File: src/rtl/sync_fifo.sv
// sync_fifo: single-clock FIFO with almost-full/empty thresholds, occupancy count, sticky ovf/udf, sync flush.
// Latency: a write is visible the next cycle; rdata is registered (1 cycle) or first-word fall-through if FIFO_FWFT_EN.
// Backpressure: full drops writes and sets ovf, empty drops reads and sets udf; gating uses registered state only.
module sync_fifo #(
   parameter int DW        = 8,
   parameter int AW        = 3,
   parameter int AFULL_TH  = 6,
   parameter int AEMPTY_TH = 1
) (
   input  logic          clk,
   input  logic          rstn,
   input  logic          clr,
   input  logic          wreq,
   input  logic [DW-1:0] wdata,
   output logic          full,
   output logic          afull,
   input  logic          rreq,
   output logic [DW-1:0] rdata,
   output logic          empty,
   output logic          aempty,
   output logic [AW:0]   level,
   output logic          ovf,
   output logic          udf
);

   localparam int          DEPTH    = 2 ** AW;
   localparam logic [AW:0] DEPTH_L  = DEPTH[AW:0];
   localparam logic [AW:0] AFULL_L  = AFULL_TH[AW:0];
   localparam logic [AW:0] AEMPTY_L = AEMPTY_TH[AW:0];

   logic [DW-1:0] mem_q [DEPTH];
   logic [AW:0]   wr_ptr_q, wr_ptr_d;
   logic [AW:0]   rd_ptr_q, rd_ptr_d;
   logic [AW:0]   level_w;
   logic          ovf_q, ovf_d;
   logic          udf_q, udf_d;
   logic          full_w, empty_w;
   logic          wr_acc, rd_acc;

   // Wrap bit in the pointer MSB makes the modulo difference the exact occupancy.
   assign level_w = wr_ptr_q - rd_ptr_q;
   assign full_w  = (level_w == DEPTH_L);
   assign empty_w = (level_w == '0);
   assign wr_acc  = wreq & ~full_w & ~clr;
   assign rd_acc  = rreq & ~empty_w & ~clr;

   always_comb begin
      wr_ptr_d = wr_ptr_q;
      rd_ptr_d = rd_ptr_q;
      ovf_d    = ovf_q;
      udf_d    = udf_q;
      if (clr) begin
         wr_ptr_d = '0;
         rd_ptr_d = '0;
         ovf_d    = 1'b0;
         udf_d    = 1'b0;
      end else begin
         if (wr_acc)         wr_ptr_d = wr_ptr_q + (AW+1)'(1);
         if (rd_acc)         rd_ptr_d = rd_ptr_q + (AW+1)'(1);
         if (wreq & full_w)  ovf_d    = 1'b1;
         if (rreq & empty_w) udf_d    = 1'b1;
      end
   end

   always_ff @(posedge clk or negedge rstn) begin
      if (!rstn) begin
         wr_ptr_q <= '0;
         rd_ptr_q <= '0;
         ovf_q    <= 1'b0;
         udf_q    <= 1'b0;
      end else begin
         wr_ptr_q <= wr_ptr_d;
         rd_ptr_q <= rd_ptr_d;
         ovf_q    <= ovf_d;
         udf_q    <= udf_d;
      end
   end

   // Storage carries no reset; stale words are never exposed because empty gates every read path.
   always_ff @(posedge clk) begin
      if (wr_acc) mem_q[wr_ptr_q[AW-1:0]] <= wdata;
   end

`ifdef FIFO_FWFT_EN
   assign rdata = empty_w ? '0 : mem_q[rd_ptr_q[AW-1:0]];
`else
   logic [DW-1:0] rdata_q, rdata_d;

   always_comb begin
      rdata_d = rdata_q;
      if (clr)         rdata_d = '0;
      else if (rd_acc) rdata_d = mem_q[rd_ptr_q[AW-1:0]];
   end

   always_ff @(posedge clk or negedge rstn) begin
      if (!rstn) rdata_q <= '0;
      else       rdata_q <= rdata_d;
   end

   assign rdata = rdata_q;
`endif

   assign level  = level_w;
   assign full   = full_w;
   assign empty  = empty_w;
   assign afull  = (level_w >= AFULL_L);
   assign aempty = (level_w <= AEMPTY_L);
   assign ovf    = ovf_q;
   assign udf    = udf_q;

endmodule

File: config.mk
export PLATFORM = ihp-sg13g2
export DESIGN_NAME = sync_fifo
export DESIGN_NICKNAME = d
export VERILOG_FILES = /design/src/rtl/sync_fifo.sv
export SDC_FILE = /design/constraint.sdc
export NUM_CORES = 1
export LEC_CHECK = 0
export BUFFER_PORTS_ARGS = -buffer_cell sg13g2_buf_2
export CORE_MARGIN = 20
export CORE_UTILIZATION = 60
export DETAILED_ROUTE_END_ITERATION = 8
export PLACE_DENSITY_LB_ADDON = 0.3
export SLEW_MARGIN = 20
export SYNTH_ARGS = -nofsm -noshare
export SYNTH_HDL_FRONTEND = slang
export SYNTH_SLANG_ARGS = --single-unit
export TNS_END_PERCENT = 20
File: constraint.sdc
create_clock -name clk -period 3.9 [get_ports clk]
set_clock_uncertainty 0.2 [all_clocks]
set_input_delay 0.585 -clock clk [delete_from_list [all_inputs] [get_ports clk]]
set_output_delay 0.585 -clock clk [all_outputs]
set_load 0.03 [all_outputs]
File: ihp-sg13g2_excerpts/config.mk
# Excerpt of ihp-sg13g2/config.mk
# A value set with ?= is a default, which the design's own settings replace.
export DONT_USE_CELLS += \
sg13g2_lgcp_1 \
sg13g2_sighold \
sg13g2_slgcp_1 \
sg13g2_dfrbp_2
export IO_PLACER_V ?= Metal2
export IO_PLACER_H ?= Metal3
export CORE_MARGIN ?= 17.5
export PLACE_DENSITY ?= 0.65
export MIN_ROUTING_LAYER    ?= Metal2
export MAX_ROUTING_LAYER    ?= Metal5
File: ihp-sg13g2_excerpts/tech.lef
# Excerpt of ihp-sg13g2/lef/sg13g2_tech.lef
LAYER Metal2
  TYPE ROUTING ;
  DIRECTION VERTICAL ;
  PITCH 0.48 ;
  WIDTH 0.20 ;
END Metal2
LAYER Metal3
  TYPE ROUTING ;
  DIRECTION HORIZONTAL ;
  PITCH 0.42 ;
  WIDTH 0.20 ;
END Metal3
LAYER Metal4
  TYPE ROUTING ;
  DIRECTION VERTICAL ;
  PITCH 0.48 ;
  WIDTH 0.20 ;
END Metal4
LAYER Metal5
  TYPE ROUTING ;
  DIRECTION HORIZONTAL ;
  PITCH 0.42 ;
  WIDTH 0.20 ;
END Metal5
# Excerpt of ihp-sg13g2/lef/sg13g2_stdcell.lef
SITE CoreSite
  CLASS CORE ;
  SIZE 0.48 BY 3.78 ;
END CoreSite
File: ihp-sg13g2_excerpts/setRC.tcl
# Excerpt of ihp-sg13g2/setRC.tcl
# kohm/um and pF/um, for estimates until the routed wires are extracted.
set_layer_rc -layer Metal2 -resistance 2.53519E-03 -capacitance 1.69121E-04
set_layer_rc -layer Metal3 -resistance 1.54329E-03 -capacitance 1.82832E-04
set_layer_rc -layer Metal4 -resistance 6.31424E-04 -capacitance 1.66454E-04
set_layer_rc -layer Metal5 -resistance 6.84051E-04 -capacitance 8.57431E-05
set_wire_rc -signal -resistance 2.07259E-03 -capacitance 1.73072E-04
set_wire_rc -clock -resistance 2.48603E-03 -capacitance 1.44812E-04
File: ihp-sg13g2_excerpts/cells.lib
/* Parts of the Liberty data used for synthesis and timing (excerpt, values as in the source). It
   holds, for a selection of cell families, the type with the most instances after synthesis (run
   1). It also covers part of the worst setup path after layout (run 1). Some of that path's arcs
   have their delay table, with only the index points near the path's slews and loads. Of an arc's
   conditions, only those that set its delay on the path are kept. Everything else is left out. */
/* ihp-sg13g2/lib/sg13g2_stdcell_typ_1p20V_25C.lib */
library (sg13g2_stdcell_typ_1p20V_25C) {
  delay_model : table_lookup;
  capacitive_load_unit (1,pf);
  leakage_power_unit : "1pW";
  time_unit : "1ns";
  voltage_unit : "1V";
  nom_temperature : 25;
  nom_voltage : 1.2;
  operating_conditions (sg13g2_stdcell_typ_1p20V_25C) {
    process : 1;
    temperature : 25;
    voltage : 1.2;
  }
  lu_table_template (TIMING_DELAY_7x7ds1) {
    variable_1 : input_net_transition;
    variable_2 : total_output_net_capacitance;
  }
  cell (sg13g2_a21o_1) {
    area : 12.7008;
    pin (X) {
      direction : "output";
      function : "((A1*A2)+B1)";
      timing () {
        related_pin : "A2";
        timing_sense : positive_unate;
        timing_type : combinational;
        when : "!B1";
        cell_rise (TIMING_DELAY_7x7ds1) {
          index_1 ("0.0186, 0.0966, 0.174");
          index_2 ("0.001, 0.0234");
          values ( \
            "0.0846909, 0.155278", \
            "0.117911, 0.188922", \
            "0.142171, 0.214277" \
          );
        }
      }
    }
    pin (A1) {
      direction : "input";
      capacitance : 0.00271758;
    }
    pin (A2) {
      direction : "input";
      capacitance : 0.00280734;
    }
    pin (B1) {
      direction : "input";
      capacitance : 0.00263163;
    }
  }
  cell (sg13g2_buf_1) {
    area : 7.2576;
    pin (X) {
      direction : "output";
      function : "A";
      timing () {
        related_pin : "A";
        timing_sense : positive_unate;
        timing_type : combinational;
        cell_fall (TIMING_DELAY_7x7ds1) {
          index_1 ("0.0966, 0.174");
          index_2 ("0.0234, 0.039, 0.0648");
          values ( \
            "0.142136, 0.177085, 0.234525", \
            "0.163464, 0.198522, 0.256115" \
          );
        }
      }
    }
    pin (A) {
      direction : "input";
      capacitance : 0.00226339;
    }
  }
  cell (sg13g2_buf_2) {
    area : 9.072;
    pin (X) {
      direction : "output";
      function : "A";
      timing () {
        related_pin : "A";
        timing_sense : positive_unate;
        timing_type : combinational;
        cell_rise (TIMING_DELAY_7x7ds1) {
          index_1 ("0.0186, 0.0966");
          index_2 ("0.001, 0.0468");
          values ( \
            "0.0560683, 0.126202", \
            "0.0935084, 0.164723" \
          );
        }
      }
    }
    pin (A) {
      direction : "input";
      capacitance : 0.00261926;
    }
  }
  cell (sg13g2_dfrbpq_1) {
    area : 48.9888;
    cell_leakage_power : 510.516;
    pin (Q) {
      direction : "output";
      function : "IQ";
      timing () {
        related_pin : "CLK";
        timing_sense : non_unate;
        timing_type : rising_edge;
        cell_rise (TIMING_DELAY_7x7ds1) {
          index_1 ("0.0186, 0.0966");
          index_2 ("0.0234, 0.039, 0.0648");
          values ( \
            "0.221556, 0.264872, 0.336742", \
            "0.259702, 0.303134, 0.374646" \
          );
        }
      }
    }
    pin (CLK) {
      direction : "input";
      capacitance : 0.00276968;
    }
    pin (D) {
      direction : "input";
      capacitance : 0.00141962;
    }
    pin (RESET_B) {
      direction : "input";
      capacitance : 0.00508666;
    }
    ff (IQ,IQN) {
      clear : "RESET_B'";
      clocked_on : "CLK";
      next_state : "D";
    }
  }
  cell (sg13g2_mux2_1) {
    area : 18.144;
    cell_leakage_power : 246.339;
    pin (X) {
      direction : "output";
      function : "(!S*A0)+(S*A1)";
    }
    pin (A0) {
      direction : "input";
      capacitance : 0.00278055;
    }
    pin (A1) {
      direction : "input";
      capacitance : 0.00288461;
    }
    pin (S) {
      direction : "input";
      capacitance : 0.00505031;
    }
  }
  cell (sg13g2_nand2b_1) {
    area : 9.072;
    cell_leakage_power : 128.618;
    pin (Y) {
      direction : "output";
      function : "!(!A_N*B)";
      timing () {
        related_pin : "B";
        timing_sense : negative_unate;
        timing_type : combinational;
        cell_fall (TIMING_DELAY_7x7ds1) {
          index_1 ("0.0966, 0.174, 0.3294, 0.6408");
          index_2 ("0.001, 0.0234");
          values ( \
            "0.0611691, 0.167966", \
            "0.0754259, 0.198831", \
            "0.0940075, 0.24977", \
            "0.118875, 0.329258" \
          );
        }
      }
    }
    pin (A_N) {
      direction : "input";
      capacitance : 0.00224218;
    }
    pin (B) {
      direction : "input";
      capacitance : 0.00302537;
    }
  }
  cell (sg13g2_nor2_1) {
    area : 7.2576;
    cell_leakage_power : 82.9235;
    pin (Y) {
      direction : "output";
      function : "!(A+B)";
    }
    pin (A) {
      direction : "input";
      capacitance : 0.00304068;
    }
    pin (B) {
      direction : "input";
      capacitance : 0.00291906;
    }
  }
  cell (sg13g2_nor4_1) {
    area : 10.8864;
    pin (Y) {
      direction : "output";
      function : "!(A+B+C+D)";
      timing () {
        related_pin : "C";
        timing_sense : negative_unate;
        timing_type : combinational;
        cell_rise (TIMING_DELAY_7x7ds1) {
          index_1 ("0.0966, 0.174");
          index_2 ("0.001, 0.0234");
          values ( \
            "0.121566, 0.390387", \
            "0.138547, 0.414868" \
          );
        }
      }
    }
    pin (A) {
      direction : "input";
      capacitance : 0.00298675;
    }
    pin (B) {
      direction : "input";
      capacitance : 0.003003;
    }
    pin (C) {
      direction : "input";
      capacitance : 0.00297233;
    }
    pin (D) {
      direction : "input";
      capacitance : 0.00283259;
    }
  }
  cell (sg13g2_o21ai_1) {
    area : 9.072;
    cell_leakage_power : 126.64;
    pin (Y) {
      direction : "output";
      function : "!((A1+A2)*B1)";
      timing () {
        related_pin : "B1";
        timing_sense : negative_unate;
        timing_type : combinational;
        when : "(!A1 * A2)";
        cell_rise (TIMING_DELAY_7x7ds1) {
          index_1 ("0.0186, 0.0966");
          index_2 ("0.001, 0.0234, 0.039");
          values ( \
            "0.0262113, 0.103863, 0.156151", \
            "0.049992, 0.147256, 0.200681" \
          );
        }
      }
    }
    pin (A1) {
      direction : "input";
      capacitance : 0.00337155;
    }
    pin (A2) {
      direction : "input";
      capacitance : 0.0033406;
    }
    pin (B1) {
      direction : "input";
      capacitance : 0.00320963;
    }
  }
}
* Word level (Yosys, flattened, before mapping)
Memory sizes are Yosys's and may differ from the RTL's. Index checks and enable logic that the tools add are counted.
Cells by class: add/sub/neg operators 3, order comparisons 2, eq/ne operators 1, mux-type cells 12, bitwise logic cells 9, reduce and logical (&&, ||, !) cells 5
Operators by type and width (count):
- 4-bit two-way mux | 4
- 8-bit two-way mux | 2
- 4-bit by 1-bit adder with 4-bit output (second input constant) | 2
- 2-bit nonzero test | 4
- 1-bit AND | 6
- 1-bit two-way mux | 6
- 4-bit == test (second input constant) | 1
- 4-bit by 3-bit >= comparator with 1-bit output (second input constant) | 1
- 4-bit by 1-bit less-or-equal comparator with 1-bit output (second input constant) | 1
- 4-bit zero test | 1
- 4-bit subtractor | 1
- 1-bit NOT | 3
Word-level totals: register bits after elaboration 18, bits in writable memories 64, bits of input ports 13, word-level logic and storage cells 38, memories 1
Memory list:
- mem_q | depth 8, width 8, rd ports 1, clocked after memory_dff 0, write ports 1, line 31 | logic [DW-1:0] mem_q [DEPTH];

* Depth between registers and ports, before layout
Gate-level depths: netlist (run 1).
depth after elaboration 7, gate-level depth with buffers 8

* Worst setup path after synthesis (run 1)
OpenSTA, ideal clock, no wires.
path type flip-flop to output port, start reg wr_ptr_q[0], end out afull, arrival time 1.121 ns, required time 3.115 ns, slack 1.994 ns, stages on the path, launching flop included 8, cell sequence dfrbpq_1 buf_8 nand2b_1 buf_1 a21oi_1 nand3b_1 o21ai_1 a221oi_1
On the way: longest elaborated chain between the ends 2
Ends and longest elaborated chain:
- from (decl) | line 32 | logic [AW:0] wr_ptr_q, wr_ptr_d;
- from (signal assigned) | line 72 | wr_ptr_q <= wr_ptr_d;
- 4-bit subtractor | line 41 | assign level_w = wr_ptr_q - rd_ptr_q;
- 4-bit by 3-bit >= comparator with 1-bit output | line 106 | assign afull = (level_w >= AFULL_L);
- to (decl) | line 16 | output logic afull,
No other way between the ends.

* Worst setup path after layout (run 1)
start reg rd_ptr_q[0], end out aempty
On the way: longest elaborated chain between the ends 2
Ends and longest elaborated chain:
- from (decl) | line 33 | logic [AW:0] rd_ptr_q, rd_ptr_d;
- from (signal assigned) | line 73 | rd_ptr_q <= rd_ptr_d;
- 4-bit subtractor | line 41
- 4-bit by 1-bit less-or-equal comparator with 1-bit output | line 107 | assign aempty = (level_w <= AEMPTY_L);
- to (decl) | line 20 | output logic aempty,
No other way between the ends.

* Cells and area after synthesis (run 1), for the excerpt's cell types
Cells by type:
- dfrbpq_1 | count 82, area of all instances 4017.1 sq um
- mux2_1 | count 65, area of all instances 1179.4 sq um
- o21ai_1 | count 24, area of all instances 217.7 sq um
- nor2_1 | count 16, area of all instances 116.1 sq um
- nand2b_1 | count 13, area of all instances 117.9 sq um
- buf_1 | count 10, area of all instances 72.6 sq um
- buf_2 | count 4, area of all instances 36.3 sq um
- a21o_1 | count 1, area of all instances 12.7 sq um
- nor4_1 | count 1, area of all instances 10.9 sq um
- types not in the excerpt (19) | count 85, area of all instances 1398.8 sq um
- total | count 301, area of all instances 7179.5 sq um

* Worst setup path after layout (run 1), arc by arc
With extracted wires. A load is pins plus wire; the timer also models wire resistance, so a delay can differ from the table's value at that load.
Launch: path type flip-flop to output port, clock arrival at the launching flip-flop 0.3278 ns
Arcs:
- dfrbpq_1 | arc CLK->Q, transitions rise->rise, wire delay to the input 0.0000 ns, slew at the input 0.0345 ns, output load 0.0642 pF, arc delay 0.3423 ns, arrival at the output 0.6701 ns
- nand2b_1 | arc B->Y, transitions rise->fall, wire delay to the input 0.0004 ns, slew at the input 0.2636 ns, output load 0.0145 pF, arc delay 0.1719 ns, arrival at the output 0.8424 ns
- buf_1 | arc A->X, transitions fall->fall, wire delay to the input 0.0001 ns, slew at the input 0.1254 ns, output load 0.0371 pF, arc delay 0.1804 ns, arrival at the output 1.0230 ns
- nor4_1 | arc C->Y, transitions fall->rise, wire delay to the input 0.0004 ns, slew at the input 0.1206 ns, output load 0.0087 pF, arc delay 0.2199 ns, arrival at the output 1.2433 ns
- o21ai_1 | arc A1->Y, transitions rise->fall, wire delay to the input 0.0001 ns, slew at the input 0.2303 ns, output load 0.0051 pF, arc delay 0.1206 ns, arrival at the output 1.3640 ns
- o21ai_1 | arc B1->Y, transitions fall->rise, wire delay to the input 0.0000 ns, slew at the input 0.0721 ns, output load 0.0035 pF, arc delay 0.0528 ns, arrival at the output 1.4168 ns
- a21o_1 | arc A2->X, transitions rise->rise, wire delay to the input 0.0000 ns, slew at the input 0.0830 ns, output load 0.0043 pF, arc delay 0.1225 ns, arrival at the output 1.5394 ns
- buf_2 | arc A->X, transitions rise->rise, wire delay to the input 0.0000 ns, slew at the input 0.0354 ns, output load 0.0337 pF, arc delay 0.1139 ns, arrival at the output 1.6533 ns
At the end point: arrival time 1.6539 ns, required time 3.1150 ns, slack 1.4611 ns

==> run metrics, run 1 <==
Yosys reg bits 82; outcome complete, but fails checks; post-synthesis instance total 301; Max VDD drop 1.661 mV; Tcrit/Tclk final 62.54%; syn avg cell area 23.85 um2; antenna cells 0; R2R Setup Slk 1.92 ns; max-fanout violation count 1; DP Worst Slack 1.821 ns; Final Cell Area 8361 um2; dominant cells by area after synthesis dfrbpq_1, mux2_1, mux4_1; placed inst area 7893 um2; crit-path max cell delay 0.34 ns; Yosys cell types 28; # port buffers 30; Final Critical Period 2.439 ns; synthesized area 7180 um2; CP Data Required Time 3.12 ns; Comb pwr share 17.4%; router iterations before antenna repair 4; fin worst setup slack 1.461 ns; Reg2Reg Launch Point rd_ptr_q[3]; Power Density 279.0 nW/um2; internal power 1.866 mW; H-tree depth 4; Vias 2630; Max Cap Viol 0; worst hold path depth 2; switching share of power 19.99%; largest net degree at the start of global routing 17; post-DP HPWL 8736 um; Slew HR 82.25%; CTS tree built; die height 149.4 um; Net Sw Power 0.4663 mW; RePlAce Congestion 0.4779; violated checks max-fanout violations; highest-delay cell along the critical path dfrbpq_1; Clock Latency Late Sink 0.33 ns; Hold WC Path Type reg -> reg; first-pass GRT wire length 18550 um; CP Class reg -> out; DR iter-0 viols 225; Total Nets Final 428; Clock Tree Buf Depth 2; post-synthesis sequential area ratio 55.95%; Fmax 410.0 MHz; initial antenna violation count 0; sequential share of power 59.3%; Hold Buf Count CTS 0; Crit Path Max Fanout 8; TAP cells 0; cell leakage power 250.8 nW; vias per cell 6.159; total grt overflow 0; setup bufs post-CTS 0; Yosys warnings 1; total CTS buffers 17; Total Wirelength 11830 um; Slew @ Worst Pin 0.4450 ns; Crit Reg-Reg Endpoint mem_q[3][0]; RSZ-0062 raised after global routing false; Core Rows 28; Die Span X 149.4 um; Synth top area share 55.95%; PnR Total Power 2.332 mW; clock share of power 23.3%; Final Max Tran Viols 0; Core Area 11530 um2; HP Start udf; Fin. Hold Viols 0; Area Overhead vs Synth 16.45%; gr usage total 7.551%; CTS resizes 0; Sink Count 82; clock slew at reported path FFs 0.03 ns; Setup-failing EPs final 0; area leader, netlist dfrbpq_1; Avg WL per Cell 27.71 um; I/O Pins 31; critical path startpoint category flip-flop; DRC errors left 0; Hold Path Sink udf; vias in the first global route 2688; Final Core Density 72.50%; Arr. time, crit path 1.65 ns; die area 22320 um2; Worst Setup End Kind output pin; fraction of layout cells with a size suffix above 1 13.35%; Reg2Reg Depth 6; CP cell instances nand2b_1 -> buf_1 -> nor4_1 -> o21ai_1 -> o21ai_1 -> a21o_1 -> buf_2; Initial Util 62.26%; remaining antenna violation count 0; root cell of the clock tree buf_4; setup TNS 0 ns; CP most frequent cell o21ai_1
==> routing by layer <==
layer,track usage [%],vias up,wire [um]
Metal1,-,1340,-
Metal2,20.23,1216,6645
Metal4,0.1679,4,340
Metal3,10.96,70,4839
Metal5,0,-,6
==> layout make-up <==
class | count | area [um2]
clock buffers | 17 | 391.9
clock inverters | 14 | 76.20
fillers | 492 | 3172
inverters | 4 | 21.77
multi-input cells | 198 | 2987
flip-flops and latches | 82 | 4017
tie cells | 64 | 464.5
repair buffers | 48 | 402.8
==> cells in the final DEF (no fill, tap or decap), types with 11 or more instances in the layout <==
master	count
a21oi_1	11
buf_1	18
buf_2	30
buf_8	16
dfrbpq_1	82
inv_1	18
mux2_1	65
mux4_1	16
nand2b_1	13
nor2_1	16
o21ai_1	24
tiehi	64
==> registers in the layout (all words and copies together), names as in the netlist <==
register  cells
mem_q        64
udf           1
rdata         8
ovf           1
wr_ptr_q      4
rd_ptr_q      4
==> kinds of logic after synthesis <==
logic type                Yosys count  share of synthesized area, %
xor gates and xnor gates           16                         3.235
other                               1                        0.1011
AOI/OAI and AO/OA                  40                         5.306
and+or+nand+nor                    61                         8.138
muxes                              81                         24.92
buffers and inverters              20                         2.350
DFF                                82                         55.95
==> stage by stage <==
stage | hold slack, ns | cells
global placement | 0.07280 | 396
CTS | 0.08367 | 427
detailed placement | 0.07319 | 396
finish | 0.08553 | 427
floorplan | 0.09879 | 364
global route | 0.09886 | 427
==> power groups by stage <==
stage	combinational, mW	clock [mW]	sequential, mW
6_report	0.405	0.543	1.38
5_1_grt	0.435	0.586	1.39
3_5_place_dp	0.404	0	1.40
3_3_place_gp	0.394	0	1.39
4_1_cts	0.407	0.552	1.39
2_1_floorplan	0.303	0	1.39
==> cell usage after synthesis <==
cell / instances
xnor2_1: 8
a221oi_1: 2
tiehi: 1
nand3_1: 3
xor2_1: 8
nor2b_1: 7
nor2_1: 16
o21ai_1: 24
dfrbpq_1: 82
buf_8: 1
buf_2: 4
mux4_1: 16
nand2b_1: 13
and4_1: 1
nand3b_1: 2
a22oi_1: 2
nor4_2: 3
nand2_1: 6
nor4_1: 1
mux2_1: 65
a21oi_1: 11
nor3_1: 2
a21o_1: 1
buf_1: 10
nor3_2: 1
buf_4: 1
inv_1: 4
nand2_2: 6
==> how the worst max path moves through the flow <==
stage	to	depth (start not counted)	start	slack (ns)
finish	aempty	7	rd_ptr_q[0]	1.46
global route	aempty	7	rd_ptr_q[0]	1.30
CTS	aempty	7	rd_ptr_q[0]	1.46
detailed placement	aempty	7	rd_ptr_q[0]	1.82
global placement	aempty	7	rd_ptr_q[0]	1.88
floorplan	afull	7	wr_ptr_q[0]	1.99
==> worst max-delay path: cells and delay by family, from the launching register on <==
kind | cells | cell delay, ns
DFF | 1 | 0.34
buffers and inverters | 2 | 0.29
AOI/OAI and AO/OA | 3 | 0.29
and+or+nand+nor | 2 | 0.39
Power figures use the tool's default switching activity.
==> run 2: changes to the inputs <==
- CORE_UTILIZATION: 60 -> 53
- clock period: 3.9 -> 2.18 ns (I/O delays scaled with it)
==> run 2 against run 1 <==
  * The flow still finishes with violations (max-fanout violations)
  * Global-route usage is 0.58 points lower
  * Cell count is 1.4% higher
  * Clock power is 81% higher
  * Core utilization is 8.4 points lower
  * Critical path type unchanged
  * Largest power group unchanged
==> run metrics, run 2 (same netlist as run 1, synthesis figures left out) <==
Max VDD drop 6.536 mV (was 1.661 mV); Routed Metal4 length 113 um (was 340 um); I/O Pins 31 (unchanged); Core Rows 30 (was 28); Tcrit/Tclk final 92.22%; Clock Latency Late Sink 0.34 ns (was 0.33 ns); cell leakage power 347.0 nW (was 250.8 nW); CP cell instances nand2b_2 -> buf_1 -> nand2_1 -> a22oi_1 -> o21ai_1 -> a221oi_1 -> buf_2 (was nand2b_1 -> buf_1 -> nor4_1 -> o21ai_1 -> o21ai_1 -> a21o_1 -> buf_2); Top Metal Used Metal4 (was Metal5); Slew HR 85.46% (was 82.25%); area of the multi-input gates 2992 um2 (was 2987 um2); RSZ-0062 raised after global routing false (unchanged); CTS tree built (unchanged); router iterations before antenna repair 4 (unchanged); Worst Setup End Kind output pin (unchanged); max-fanout violation count 1 (unchanged); # port buffers 30 (unchanged); crit-path max cell delay 0.26 ns (was 0.34 ns); setup bufs post-CTS 0 (unchanged); CP Data Required Time 1.65 ns (was 3.12 ns); wl on Metal2 6277 um (was 6645 um); post-DP HPWL 8606 um (was 8736 um); Detail Route Metal3 WL 5476 um (was 4839 um); Setup-failing EPs final 0 (unchanged); vias in the first global route 2754 (was 2688); DP Worst Slack 0.3292 ns (was 1.821 ns); internal power 3.343 mW (was 1.866 mW); Total Nets Final 434 (was 428); RePlAce Congestion 0.4703 (was 0.4779); first-pass GRT wire length 18580 um (was 18550 um); remaining antenna violation count 0 (unchanged); WP buf/inv 2 (unchanged); TAP cells 0 (unchanged); CP Class reg -> out (unchanged); Top delay family on crit path compound AO/OA/AOI/OAI gates (was simple AND/OR/NAND/NOR gates); commonest non-fill, non-tap cell in the layout dfrbpq_1 (unchanged); root cell of the clock tree buf_4 (unchanged); vias per cell 5.963 (was 6.159); commonest non-fill, non-tap cells in the layout dfrbpq_1, mux2_1, tiehi, buf_2, o21ai_1 (unchanged); Core Area 13170 um2 (was 11530 um2); Clock Tree Buf Depth 2 (unchanged); Fmax 497.4 MHz; Hold WC Path Type in -> reg (was reg -> reg); clock share of power 23.5% (was 23.3%); Avg WL per Cell 27.41 um (was 27.71 um); Vias 2582 (was 2630); final hold slack 0.03398 ns (was 0.08553 ns); Arr. time, crit path 1.48 ns (was 1.65 ns); switching share of power 20.16% (was 19.99%); Total Wirelength 11870 um (was 11830 um); Layout fillers 628 (was 492); Net Sw Power 0.8441 mW (was 0.4663 mW); setup TNS 0 ns (unchanged); outcome complete, but fails checks (unchanged); placed inst area 7909 um2 (was 7893 um2); Fin. Hold Viols 0 (unchanged); DRC errors left 0 (unchanged); fin worst setup slack 0.1696 ns (was 1.461 ns); initial antenna violation count 0 (unchanged); Power Density 495.7 nW/um2 (was 279.0 nW/um2); PnR Total Power 4.188 mW (was 2.332 mW); Sink Count 82 (unchanged); violated checks max-fanout violations (unchanged); Register Area 4017 um2 (unchanged); Comb pwr share 17.7% (was 17.4%); clock slew at reported path FFs 0.04 ns (was 0.03 ns); H-tree depth 4 (unchanged); fraction of layout cells with a size suffix above 1 13.63% (was 13.35%); max reg flops 64 (unchanged); total CTS buffers 17 (unchanged); die area 24460 um2 (was 22320 um2); antenna cells 0 (unchanged); gr usage total 6.966% (was 7.551%); highest-delay cell along the critical path dfrbpq_1 (unchanged); Slew @ Worst Pin 0.3646 ns (was 0.4450 ns); Area Overhead vs Synth 17.66% (was 16.45%); total grt overflow 0 (unchanged); Crit Path Max Fanout 8 (unchanged); Final Critical Period 2.010 ns; die height 156.4 um (was 149.4 um); Final Max Tran Viols 0 (unchanged); DR iter-0 viols 112 (was 225); Final Cell Area 8448 um2 (was 8361 um2); R2R Setup Slk 0.30 ns (was 1.92 ns); largest net degree at the start of global routing 17 (unchanged); Max Cap Viol 0 (unchanged); sequential share of power 58.8% (was 59.3%); critical path startpoint category flip-flop (unchanged); Initial Util 54.50% (was 62.26%); Die Span X 156.4 um (was 149.4 um)
run 2: cell count changes in the layout (fill, tap and decap cells not counted), sizes merged:
cell	previous run	this run
buf	65	67
dlygate4sd3	0	4
run 2: power by group through the flow:
| stage | clock (mW) | combinational, mW | sequential (mW) |
|---|---|---|---|
| after global routing | 1.06 | 0.799 | 2.48 |
| after global placement | 0 | 0.725 | 2.48 |
| final | 0.983 | 0.743 | 2.46 |
| after detailed placement | 0 | 0.736 | 2.49 |
| after floorplan | 0 | 0.541 | 2.48 |
| after CTS | 0.999 | 0.745 | 2.46 |
run 2: worst paths after layout:
check / startpoint / to / depth (start not counted)
max in group asynchronous: rstn / rdata[2] / 3
hold / removal: wdata[1] / mem_q[5][1] / 2
setup / recovery: wr_ptr_q[0] / afull / 7
hold reg to reg: udf / udf / 2
min in group asynchronous: rstn / ovf / 2
setup reg to reg: wr_ptr_q[3] / mem_q[7][3] / 5
run 2: area by class of cell:
cell class	instances	area share, %
sequential	82	47.55
multi-input combinational	198	35.42
timing repair buffer	54	5.735
tie	64	5.498
clock buffer	17	4.639
clock inverter	14	0.9021
inverter	4	0.2577
run 2: timing repair:
action | CTS | global route
setup endpoints to repair | 0 | 1
endpoints found under the hold margin | 4 | 3
hold buffers | 3 | 1
resized for setup | 0 | 1
run 2: layer usage:
metal / vias to the layer above / global-route usage (%)
Metal1: 1353 / -
Metal5: - / 0
Metal3: 30 / 10.96
Metal2: 1199 / 17.70
Metal4: 0 / 0
run 2: metrics by stage:
step	std cells	utilization, %
finish	433	64.13
global route	433	64.13
CTS	432	63.97
detailed placement	398	60.04
global placement	398	60.04
floorplan	364	-
==> run 3: changes to the inputs <==
- MAX_ROUTING_LAYER: default -> Metal4
- SKIP_CTS_REPAIR_TIMING: default -> 1
==> run 3 against run 2 <==
  * The flow still finishes with violations (max-fanout violations)
  * Register-to-register slack about the same
  * Sequential share of layout area unchanged
  * Sequential cell count is the same
  * Clock-buffer cell count unchanged
  * Combinational power barely moved
  * Fmax about the same
  * Setup slack worse by 0.0019 ns
  * Clock power hardly changed
  * Core utilization stayed put
  * Critical path type unchanged
  * Highest routed layer unchanged
==> run metrics, run 3 (same netlist as run 1, synthesis figures left out) <==
outcome complete, but fails checks (unchanged); violated checks max-fanout violations (unchanged); cell leakage power 347.0 nW (unchanged); Setup-failing EPs final 0 (unchanged); Final Critical Period 2.012 ns (was 2.010 ns); Clock Tree Buf Depth 2 (unchanged); fraction of layout cells with a size suffix above 1 13.63% (unchanged); total grt overflow 0 (unchanged); Top delay family on crit path buffers and inverters (was compound AO/OA/AOI/OAI gates); Hold WC Path Type in -> reg (unchanged); root cell of the clock tree buf_4 (unchanged); DP Worst Slack 0.3292 ns (unchanged); Clock Latency Late Sink 0.34 ns (about the same); Max VDD drop 6.514 mV (was 6.536 mV); setup TNS 0 ns (unchanged); I/O Pins 31 (unchanged); max-fanout violation count 1 (unchanged); placed inst area 7909 um2 (unchanged); Initial Util 54.50% (unchanged); CP Data Required Time 1.65 ns (about the same); Slew HR 85.50% (was 85.46%); remaining antenna violation count 0 (unchanged); total CTS buffers 17 (unchanged); first-pass GRT wire length 18580 um (about the same); Die Span X 156.4 um (unchanged); Core Area 13170 um2 (unchanged); die area 24460 um2 (unchanged); CP cell instances buf_1 -> buf_1 -> nor2b_1 -> a221oi_1 -> a221oi_1 -> buf_2 (was nand2b_2 -> buf_1 -> nand2_1 -> a22oi_1 -> o21ai_1 -> a221oi_1 -> buf_2); TAP cells 0 (unchanged); WP buf/inv 3 (was 2); critical path startpoint category flip-flop (unchanged); post-DP HPWL 8606 um (unchanged); clock slew at reported path FFs 0.04 ns (about the same); max reg flops 64 (unchanged); Critical Path Sink afull (unchanged); antenna cells 0 (unchanged); Final Cell Area 8448 um2 (unchanged); commonest non-fill, non-tap cell in the layout dfrbpq_1 (unchanged); Max Cap Viol 0 (unchanged); Crit Path Max Fanout 8 (unchanged); Final Max Tran Viols 0 (unchanged); initial antenna violation count 0 (unchanged); Crit Reg-Reg Endpoint mem_q[3][3] (was mem_q[7][3]); DR iter-0 viols 144 (was 112); Total Nets Final 434 (unchanged); Reg2Reg Depth 6 (was 5); Fmax 497.0 MHz (was 497.4 MHz); Area Overhead vs Synth 17.66% (unchanged); commonest non-fill, non-tap cells in the layout dfrbpq_1, mux2_1, tiehi, buf_2, o21ai_1 (unchanged); Sink Count 82 (unchanged); Avg WL per Cell 27.45 um (was 27.41 um); Tcrit/Tclk final 92.31% (was 92.22%); CP Class reg -> out (unchanged); Layout fillers 628 (unchanged); RePlAce Congestion 0.5773 (was 0.4703); Power Density 495.5 nW/um2 (was 495.7 nW/um2); # port buffers 30 (unchanged); highest-delay cell along the critical path buf_1 (was dfrbpq_1); WP depth 6 (was 7); Vias 2592 (was 2582); largest net degree at the start of global routing 17 (unchanged); R2R Setup Slk 0.31 ns (was 0.30 ns); fin worst setup slack 0.1677 ns (was 0.1696 ns); Fin. Hold Viols 0 (unchanged); Worst Setup SP rd_ptr_q[1] (was wr_ptr_q[0]); Slew @ Worst Pin 0.3635 ns (was 0.3646 ns); vias in the first global route 2750 (was 2754); RSZ-0062 raised after global routing false (unchanged); H-tree depth 4 (unchanged); DRC errors left 0 (unchanged); Worst Setup End Kind output pin (unchanged); vias per cell 5.986 (was 5.963); CTS tree built (unchanged); Core Rows 30 (unchanged); die height 156.4 um (unchanged); gr usage total 9.693% (was 6.966%); Reg2Reg Launch Point wr_ptr_q[3] (unchanged); router iterations before antenna repair 4 (unchanged); crit-path max cell delay 0.23 ns (was 0.26 ns); final hold slack 0.03170 ns (was 0.03398 ns); Total Wirelength 11880 um (was 11870 um); Arr. time, crit path 1.49 ns (was 1.48 ns)
-- run 3: cell counts in the layout (fill, tap and decap cells not counted) --
Identical to the previous run, type by type.
-- run 3: cell type report --
class                           instances  area, um2  area share, %
Sequential cell                        82       4017          47.55
Multi-Input combinational cell        198       2992          35.42
Timing Repair Buffer                   54      484.4          5.735
Tie cell                               64      464.5          5.498
Clock buffer                           17      391.9          4.639
Clock inverter                         14      76.20         0.9021
Inverter                                4      21.77         0.2577
-- run 3: worst reg2reg max path, stage by stage (launching register included) --
cell,delay [ns]
dfrbpq_1,0.21
xnor2_1,0.26
nor4_2,0.37
nor4_2,0.15
nand2b_1,0.08
buf_1,0.26
mux2_1,0.22
-- run 3: metal layers --
metal | wire length (um) | global-route usage (%)
Metal2 | 6232 | 17.49
Metal3 | 5562 | 11.14
Metal5 | 0 | -
Metal4 | 89 | 0
-- run 3: report_power, final --
part | total, mW | switching, mW | internal (mW)
clock network | 0.984 | 0.410 | 0.573
registers | 2.46 | 0.0893 | 2.37
logic | 0.741 | 0.342 | 0.399
-- run 3: worst min path at each step --
stage	slack, ns	cells past startpoint	start	end
3_3_place_gp	0.07	2	udf	udf
2_1_floorplan	0.1	1	mem_q[1][0]	mem_q[1][0]
3_5_place_dp	0.08	2	udf	udf
5_1_grt	0.006	2	wdata[6]	mem_q[7][6]
4_1_cts	-0.04	2	clr	ovf
6_report	0.03	2	wdata[2]	mem_q[7][2]
-- run 3: metrics by stage --
stage / utilization, % / power [mW] / cells
2_1_floorplan: - / 3.023 / 364
3_3_place_gp: 60.04 / 3.204 / 398
5_1_grt: 64.13 / 4.337 / 433
4_1_cts: 63.60 / 4.206 / 429
6_report: 64.13 / 4.186 / 433
3_5_place_dp: 60.04 / 3.222 / 398
